`config.mk`:
```
export PLATFORM = asap7
export DESIGN_NAME = stream_packer
export DESIGN_NICKNAME = d
export VERILOG_FILES = /design/src/rtl/stream_packer.sv
export SDC_FILE = /design/constraint.sdc
export NUM_CORES = 1
export LEC_CHECK = 0
export BUFFER_PORTS_ARGS = -buffer_cell BUFx2_ASAP7_75t_R
export CORE_MARGIN = 1
export CORE_UTILIZATION = 54
export CORNER = WC
export CTS_CLUSTER_DIAMETER = 10
export DETAILED_ROUTE_END_ITERATION = 12
export PLACE_DENSITY = 0.87
export SETUP_SLACK_MARGIN = 5.0
export SYNTH_ARGS = -nofsm -noshare
export SYNTH_HDL_FRONTEND = slang
export SYNTH_SLANG_ARGS = --single-unit
```
`constraint.sdc`:
```
# times in ps, capacitances in fF
create_clock -name clk_i -period 380 [get_ports clk_i]
set_clock_uncertainty 10 [all_clocks]
set_input_delay 76 -clock clk_i [delete_from_list [all_inputs] [get_ports clk_i]]
set_output_delay 76 -clock clk_i [all_outputs]
set_load 10 [all_outputs]
```
`src/rtl/stream_packer.sv`:
```
// rtl/stream_packer.sv - packs a scalar valid/ready element stream into zero-padded lane vectors
module stream_packer #(
    parameter int WIDTH_P = 8,
    parameter int LANES_P = 4
) (
    input  logic                              clk_i,
    input  logic                              rst_ni,
    input  logic [WIDTH_P-1:0]                data_i,
    input  logic                              valid_i,
    input  logic                              last_i,
    output logic                              ready_o,
    output logic [LANES_P*WIDTH_P-1:0]        data_o,
    output logic                              valid_o,
    input  logic                              ready_i,
    output logic [$clog2(LANES_P+1)-1:0]      count_o,
    output logic                              last_o
);

    localparam int IDX_W = $clog2(LANES_P);
    localparam int CNT_W = $clog2(LANES_P + 1);
    localparam logic [IDX_W-1:0] LAST_IDX = IDX_W'(LANES_P - 1);

    typedef enum logic {
        FILL = 1'b0,
        HOLD = 1'b1
    } state_e;

    state_e           state_q;
    logic [IDX_W-1:0] idx_q;
    logic             accept;
    logic             pop;
    logic             close;

    assign valid_o = (state_q == HOLD);
    // A presented vector only blocks input while downstream refuses it.
    assign ready_o = !valid_o || ready_i;
    assign accept  = valid_i && ready_o;
    assign pop     = valid_o && ready_i;
    assign close   = accept && ((idx_q == LAST_IDX) || last_i);

    always_ff @(posedge clk_i or negedge rst_ni) begin
        if (!rst_ni) begin
            state_q <= FILL;
            idx_q   <= '0;
            data_o  <= '0;
            count_o <= '0;
            last_o  <= 1'b0;
        end else begin
            if (accept) begin
                // Lane 0 of a fresh vector clears the rest, so short vectors pad with zeros.
                if (idx_q == '0) begin
                    data_o <= {{((LANES_P - 1) * WIDTH_P){1'b0}}, data_i};
                end else begin
                    for (int k = 1; k < LANES_P; k++) begin
                        if (idx_q == IDX_W'(k)) begin
                            data_o[k*WIDTH_P +: WIDTH_P] <= data_i;
                        end
                    end
                end
                idx_q <= close ? '0 : idx_q + 1'b1;
            end

            if (close) begin
                state_q <= HOLD;
                count_o <= CNT_W'(idx_q) + CNT_W'(1);
                last_o  <= last_i;
            end else if (pop) begin
                state_q <= FILL;
            end
        end
    end

endmodule

```
# Word-level counts from Yosys, hierarchy flattened
# Cells that the tools add are included.
# word_totals
latchBits,0
register_bits,39
romBits,0
n_memories,0
mem_bits_rw,0
output_inout_bits,38
in_bits,13
wordCells,35
# op_classes
n_reduce_logical,15
n_addsub,2
n_bitwise,0
div_mod_pow,0
shifts,0
n_lt_le_gt_ge,0
multipliers,0
eq_ne,3
mux,7
# op_table
op,n
2-to-1 mux 24 bit,1
2-to-1 mux 8 bit,3
AND reduction 2 bit,4
nonzero test 2 bit,4
== test 2 bit (second input constant),2
adder 2 x 1 -> 3 bit (second input constant),1
logical AND 1 bit,3
adder 2 x 1 -> 2 bit (second input constant),1
== test 2 x 1 -> 1 bit (second input constant),1
zero test 2 bit,1
logical OR 1 bit,2
2-to-1 mux 1 bit,2
2-to-1 mux 2 bit,1
zero test 1 bit,1

# Longest topological paths before layout
# Gate-level depths: netlist (run 1).
# logic_depth
ltp_word,5
mapped_depth,5
mapped_depth_nobuf,3

# Least setup slack after synthesis (run 1)
# Ideal clock, no wire load.
# synth_path
path_kind,register -> register
start,register state_q (netlist: valid_o)
end,register count_o[2]
path_slack_ps,41.1
arrival_ps,295.6
period_less_slack_ps,338.9
path_stages_with_launch,6
required_time_ps,336.7
setup_ps,33.3
path_buffers,2
path_cell_list,DFFASRHQNx1 -> OA21x2 -> BUFx6f -> NAND2x1 -> AO32x1 -> BUFx2
# synth_via
elab_chain_len,4
# synth_rtl
element,line,source
start: declaration,28,state_e state_q;
start signal: assignment,43,state_q <= FILL;
start signal: assignment,64,state_q <= HOLD;
start signal: assignment,68,state_q <= FILL;
zero test 1 bit,36,assign ready_o = !valid_o || ready_i;
logical OR 1 bit,36,
logical AND 1 bit,37,assign accept = valid_i && ready_o;
logical AND 1 bit,39,assign close = accept && ((idx_q == LAST_IDX) || last_i);
end signal: assignment,65,count_o <= CNT_W'(idx_q) + CNT_W'(1);
end: declaration,15,"output logic [$clog2(LANES_P+1)-1:0] count_o,"
# No other way between the ends.
# A chain may end at the register's enable or synchronous reset.

# Worst setup path after layout (run 1)
# layout_path
start,register state_q (netlist: valid_o)
end,output ready_o
# layout_via
elab_chain_len,2
# layout_rtl
element,line,source
zero test 1 bit,36,
logical OR 1 bit,36,
end: declaration,11,"output logic ready_o,"
# No other way between the ends.

==> flow_metrics.py, run 1 <==
metrics = {
    "cts": {
        "numCtsBuffers": 5,
        "cts-htree-levels": 2,
        "clkLatencyLatePin_ps": 81,
        "cts_buffer_depth": 2,
        "root_buffer": "BUFx2",
        "path_clk_slew_ps": 58,
        "cts_sinks": 39,
        "cts_tree": "done",
    },
    "power_and_ir_drop": {
        "power.leakage_nw": 332,
        "seqPwrFrac": 0.329,
        "power_density_nw_per_um2": 10200,
        "ir_worst_vdd_v": 0.00222,
        "p_sw_frac": 0.499,
        "power.share.clock": 0.153,
        "total_power_w": 0.000356,
        "internal_power_w": 0.000178,
        "switching_power_w": 0.000178,
        "comb_power_share": 0.519,
    },
    "global_route": {
        "grt_start_max_net_pins": 40,
        "grt_pass1_wl_um": 885,
        "grt_pass1_vias": 1985,
        "grt_use_total": 0.0817,
        "grt_overflow": 0,
    },
    "critical_path": {
        "rr_worst_depth": 5,
        "cp.required_ps": 294,
        "criticalPathCategory": "reg2out",
        "arrival_ps": 301,
        "start_kind": "flop",
        "crit_fanout": 3,
        "critPathCaptureType": "output port",
    },
    "timing": {
        "max_freq_mhz": 2580,
        "setup_viol": 1,
        "post-route-min-period_ps": 387,
        "rsz0062_at_grt": "true",
        "tightestPinTransition_ps": 261,
        "max-slew-margin-rel": 0.185,
        "holdWs_ps": 7.23,
        "fin_ws_ps": -7.38,
        "report.final.slew_viol_count": 0,
        "timing.final.crit_share": 1.02,
        "hold_viol_final": 0,
    },
    "logic_synthesis": {
        "synth_cells": 192,
        "yosysUniqueCellTypes": 24,
        "synth_seq_cells": 39,
        "ys_warn_count": 1,
        "syn_avg_cell_area_sq_um": 0.145,
        "yosys_most_used_dff": "DFFASRHQNx1",
        "yosysSeqAreaShare": 0.533,
        "async_reset_ff_frac": 1.00,
        "syn_area_sq_um": 27.7,
    },
    "cells_and_area": {
        "drive_gt1_frac": 0.302,
        "n_antenna_cell": 0,
        "layout_commonest_cell": "BUFx2",
        "nNetsFinal": 297,
        "fillers": 253,
        "layout_common_cells": "BUFx2 (62), INVx1 (40), DFFASRHQNx1 (39), TIEHIx1 (39), AO21x1 (30)",
        "multi_input_area_sq_um": 9.74,
        "regArea_sq_um": 14.8,
        "syn_to_final_growth_pct": 25.9,
    },
    "routing": {
        "vias_per_cell": 5.89,
        "wl_per_cell_um": 1.58,
        "wl_m2_um": 175,
        "m3WireLength_um": 270,
        "drcViolationCount": 0,
        "finalWirelength_um": 534,
        "final_antenna_net_count": 0,
        "vias": 1984,
        "drtPass1Iterations": 3,
        "wl_m4_um": 56,
        "drtIter0Drc": 51,
    },
    "die": {
        "start_util": 0.554,
        "rows": 26,
        "die_w_um": 9.17,
        "fp.dieH_um": 9.17,
        "die-area_sq_um": 84.1,
        "core_sq_um": 50.0,
        "ios": 51,
    },
    "placed_design": {
        "dp_hpwl_um": 410,
        "place_congestion": 0.509,
        "port_buffers": 50,
    },
    "worst_hold_path": {
        "hp-class": "in2reg",
        "holdPathStages": 3,
    },
    "flow_run": {
        "max_cap_viol_count": 0,
    },
    "run_status": {
        "violations": "setup timing",
        "status": "finished with violations",
    },
}
[metrics by stage]
| stage | std cells | util | setup WS (ps) | setup TNS (ps) | area [sq um] |
|---|---|---|---|---|---|
| 2_1_floorplan | 230 | - | 41.1 | 0 | 29.4 |
| 3_3_place_gp | 327 | 0.677 | 42.9 | 0 | 33.9 |
| 3_5_place_dp | 327 | 0.677 | 37.3 | 0 | 33.9 |
| 4_1_cts | 337 | 0.697 | -6.44 | -6.44 | 34.9 |
| 5_1_grt | 337 | 0.698 | -16.0 | -16.0 | 34.9 |
| 6_report | 337 | 0.698 | -7.38 | -7.38 | 34.9 |
[cells by family (layout without fill, tap and decap cells)]
kind of cell    after synthesis  in the layout  share of synthesized area
simple gates                 43             43                      0.142
flops                        39             39                      0.533
other cells                   1             39                    0.00158
compound gates               55             55                      0.209
buf+inv                      54            109                      0.115
[what timing repair did]
item                                    4_1_cts  5_1_grt
gates resized for setup                       5        2
endpoints found under the setup margin        2        2
pin swaps                                     1        0
hold buffers                                  0        0
setup buffers                                 2        0
[power groups by stage]
| stage | Combinational, W | Sequential, W | Clock [W] |
|---|---|---|---|
| 5_1_grt | 0.000191 | 0.000118 | 0.0000570 |
| 3_5_place_dp | 0.000184 | 0.000120 | 0 |
| 6_report | 0.000185 | 0.000117 | 0.0000543 |
| 3_3_place_gp | 0.000182 | 0.000119 | 0 |
| 4_1_cts | 0.000185 | 0.000117 | 0.0000546 |
| 2_1_floorplan | 0.000151 | 0.000117 | 0 |
[cell usage after synthesis, types with 2 or more instances]
library cell  count  share of area
NAND2x2           2          0.011
AOI21x1           9          0.038
BUFx6f            2          0.011
OAI21x1           2         0.0084
INVx1            40          0.063
NAND2x1           3         0.0095
AND3x1           25          0.079
DFFASRHQNx1      39           0.53
AND2x2            9          0.028
BUFx3             2         0.0063
BUFx2             8          0.021
AO21x1           30          0.095
OA211x2           3          0.013
AO221x1           8          0.042
[critical path, cell delays in order (launching register included)]
cell and delay (ps):
DFFASRHQNx1 106, BUFx3 39, OR2x2 39, BUFx6f 36
[registers in the layout (all words and copies together), names as in the netlist]
signal,flops
data_o,32
count_o,3
idx_q,2
last_o,1
valid_o,1
[worst paths after layout]
| path | from | slack (ps) | to |
|---|---|---|---|
| max | valid_o$_DFFE_PN0P_ | -7 | ready_o |
| min | valid_i | 7 | valid_o$_DFFE_PN0P_ |
| max reg2reg | valid_o$_DFFE_PN0P_ | 24 | data_o[31]$_DFFE_PN0P_ |
| min reg2reg | count_o[0]$_DFFE_PN0P_ | 74 | count_o[0]$_DFFE_PN0P_ |
| max in group asynchronous | rst_ni | 271 | valid_o$_DFFE_PN0P_ |
| min in group asynchronous | rst_ni | 23 | data_o[7]$_DFFE_PN0P_ |
[layer usage]
metal  vias to the layer above  part of all wire  track usage
M4                          42              0.10       0.0302
M2                        1034              0.33        0.166
M5                           0             0.058       0.0390
M1                         769                 -            -
M7                           -                 0            0
M6                           0                 0            0
M3                         139              0.51        0.165
[final cells by class]
class	instances	area share
timing repair buffer	61	0.134
tap	52	0.0434
clock inverter	2	0.00501
tie	39	0.0489
multi-input combinational	98	0.279
clock buffer	6	0.0163
sequential	39	0.423
inverter	40	0.0501
Note: power is estimated with default switching activity, not from simulation.
==> run 2, diff against run 1 <==
--- a/config.mk
+++ b/config.mk
@@ -13,6 +13,7 @@
 export DETAILED_ROUTE_END_ITERATION = 12
 export PLACE_DENSITY = 0.87
 export SETUP_SLACK_MARGIN = 5.0
+export SKIP_CTS_REPAIR_TIMING = 1
 export SYNTH_ARGS = -nofsm -noshare
 export SYNTH_HDL_FRONTEND = slang
 export SYNTH_SLANG_ARGS = --single-unit
==> run 2 against run 1 <==
The flow still finishes with violations (setup timing). First-iteration DRC count shrank 12%. Clock power barely moved. Via count hardly changed. Non-clock buffer count shrank 1. Final cell count down 0.30%. Sequential power barely moved. Critical path depth stayed put. Final area down 0.21%. Maximum frequency down 1.5%. Flip-flop and latch count unchanged. Count of clock-buffer cells in the layout unchanged. Register-to-register slack about the same. Largest cell class unchanged.
==> flow_metrics.py, run 2 (same netlist as run 1, synthesis figures left out) <==
metrics = {
    "critical_path": {
        "start_kind": "flop",
        "cp_slowest_cell": "DFFASRHQNx1",
        "worstSetupEndpoint": "ready_o",
        "rr_worst_depth": 5,
        "arrival_ps": 307,
        "critPathLaunch": "valid_o$_DFFE_PN0P_",
        "r2r-start": "valid_o$_DFFE_PN0P_",
        "cp.required_ps": 294,
        "cp_top_family": "flip-flops",
        "critical_path_depth": 3,
        "path_cells": "BUFx3, OR2x2, BUFx6f",
        "crit_fanout": 5,
        "max_stage_delay_ps": 107,
        "criticalPathCategory": "reg2out",
        "reg2reg_to": "data_o[31]$_DFFE_PN0P_",
        "r2r_slack_ps": 24,
        "path_buf_inv": 2,
        "critPathCaptureType": "output port",
    },
    "cts": {
        "cts-htree-levels": 2,
        "cts_buffer_depth": 2,
        "cts_sinks": 39,
        "cts_tree": "done",
        "clkLatencyLatePin_ps": 80,
        "path_clk_slew_ps": 57,
        "root_buffer": "BUFx2",
        "numCtsBuffers": 5,
    },
    "timing": {
        "rsz0062_at_grt": "true",
        "timing.final.crit_share": 1.04,
        "hold_viol_final": 0,
        "fin_ws_ps": -13.3,
        "max-slew-margin-rel": 0.187,
        "post-route-min-period_ps": 393,
        "setup_viol": 1,
        "max_freq_mhz": 2540,
        "tightestPinTransition_ps": 260,
        "report.final.slew_viol_count": 0,
        "fin_tns_setup_ps": -13.3,
    },
    "placed_design": {
        "port_buffers": 50,
        "dp_hpwl_um": 410,
        "place_congestion": 0.509,
        "placed_cell_area_sq_um": 33.9,
        "place_inst": 327,
    },
    "power_and_ir_drop": {
        "total_power_w": 0.000355,
        "power_density_nw_per_um2": 10200,
        "ir_worst_vdd_v": 0.00222,
        "power.leakage_nw": 330,
    },
    "global_route": {
        "grt_overflow": 0,
        "grt_pass1_vias": 1969,
        "grt_use_total": 0.0814,
        "grt_pass1_wl_um": 881,
        "grt_start_max_net_pins": 40,
    },
    "worst_hold_path": {
        "min_from": "valid_i",
        "hp-class": "in2reg",
    },
    "flow_run": {
        "max_cap_viol_count": 0,
    },
    "routing": {
        "final_antenna_net_count": 0,
        "wl_per_cell_um": 1.60,
        "vias_per_cell": 5.90,
        "drtIter0Drc": 45,
        "finalWirelength_um": 536,
        "drcViolationCount": 0,
        "drtPass1Iterations": 3,
        "vias": 1983,
    },
    "cells_and_area": {
        "n_antenna_cell": 0,
        "nNetsFinal": 296,
        "layout_common_cells": "BUFx2 (61), INVx1 (40), DFFASRHQNx1 (39), TIEHIx1 (39), AO21x1 (30)",
        "layout.cells.non_filler": 336,
        "layout_commonest_cell": "BUFx2",
        "max_flop_register": "data_o",
        "largestRegisters": "data_o x32, count_o x3, idx_q x2",
        "final_area_sq_um": 34.8,
        "drive_gt1_frac": 0.299,
        "largest_reg_flops": 32,
        "syn_to_final_growth_pct": 25.6,
        "final_util": 0.696,
    },
    "run_status": {
        "violations": "setup timing",
        "status": "finished with violations",
    },
    "die": {
        "fp.dieH_um": 9.17,
        "ios": 51,
        "die-area_sq_um": 84.1,
        "core_sq_um": 50.0,
        "rows": 26,
        "start_util": 0.554,
        "die_w_um": 9.17,
    },
}
[run 2: cell count changes in the layout (fill, tap and decap cells not counted), sizes merged]
cell / change
BUF: -1
[run 2: layer usage]
metal | vias up | global-route usage | wire [um]
M7 | - | 0 | 0
M6 | 0 | 0 | 0
M5 | 0 | 0.0390 | 32
M4 | 41 | 0.0302 | 56
M3 | 141 | 0.164 | 273
M2 | 1034 | 0.166 | 174
M1 | 767 | - | -
[run 2: stage by stage]
stage	hold slack, ps	setup WS, ps
6_report	7.80	-13.3
5_1_grt	4.18	-22.3
4_1_cts	6.39	-35.1
3_5_place_dp	75.7	37.3
3_3_place_gp	74.0	42.9
2_1_floorplan	37.8	41.1
[run 2: cell type report]
type,count,area [sq um]
fillers,253,15.2
flip-flops and latches,39,14.8
multi-input cells,98,9.74
repair buffers,60,4.61
inverters,40,1.75
tie cells,39,1.71
well taps,52,1.52
clock buffers,6,0.569
clock inverters,2,0.175
[run 2: report_power, final]
group / internal, W / switching (W)
Sequential: 0.000105 / 0.0000121
Combinational: 0.0000512 / 0.000133
Clock: 0.0000216 / 0.0000326
[run 2: how the worst min path moves through the flow]
stage | endpoint | slack, ps | depth (start not counted)
2_1_floorplan | count_o[0]$_DFFE_PN0P_ | 38 | 0
3_3_place_gp | count_o[0]$_DFFE_PN0P_ | 74 | 1
3_5_place_dp | count_o[0]$_DFFE_PN0P_ | 76 | 1
4_1_cts | valid_o$_DFFE_PN0P_ | 6 | 3
5_1_grt | valid_o$_DFFE_PN0P_ | 4 | 3
6_report | valid_o$_DFFE_PN0P_ | 8 | 3
[run 2: worst register-to-register path: cells and delay by family (launching register included)]
family                 cells  stage delay [ps]
buffers and inverters      2               73
AO/OA/AOI/OAI              3              139
flip-flops                 1              107
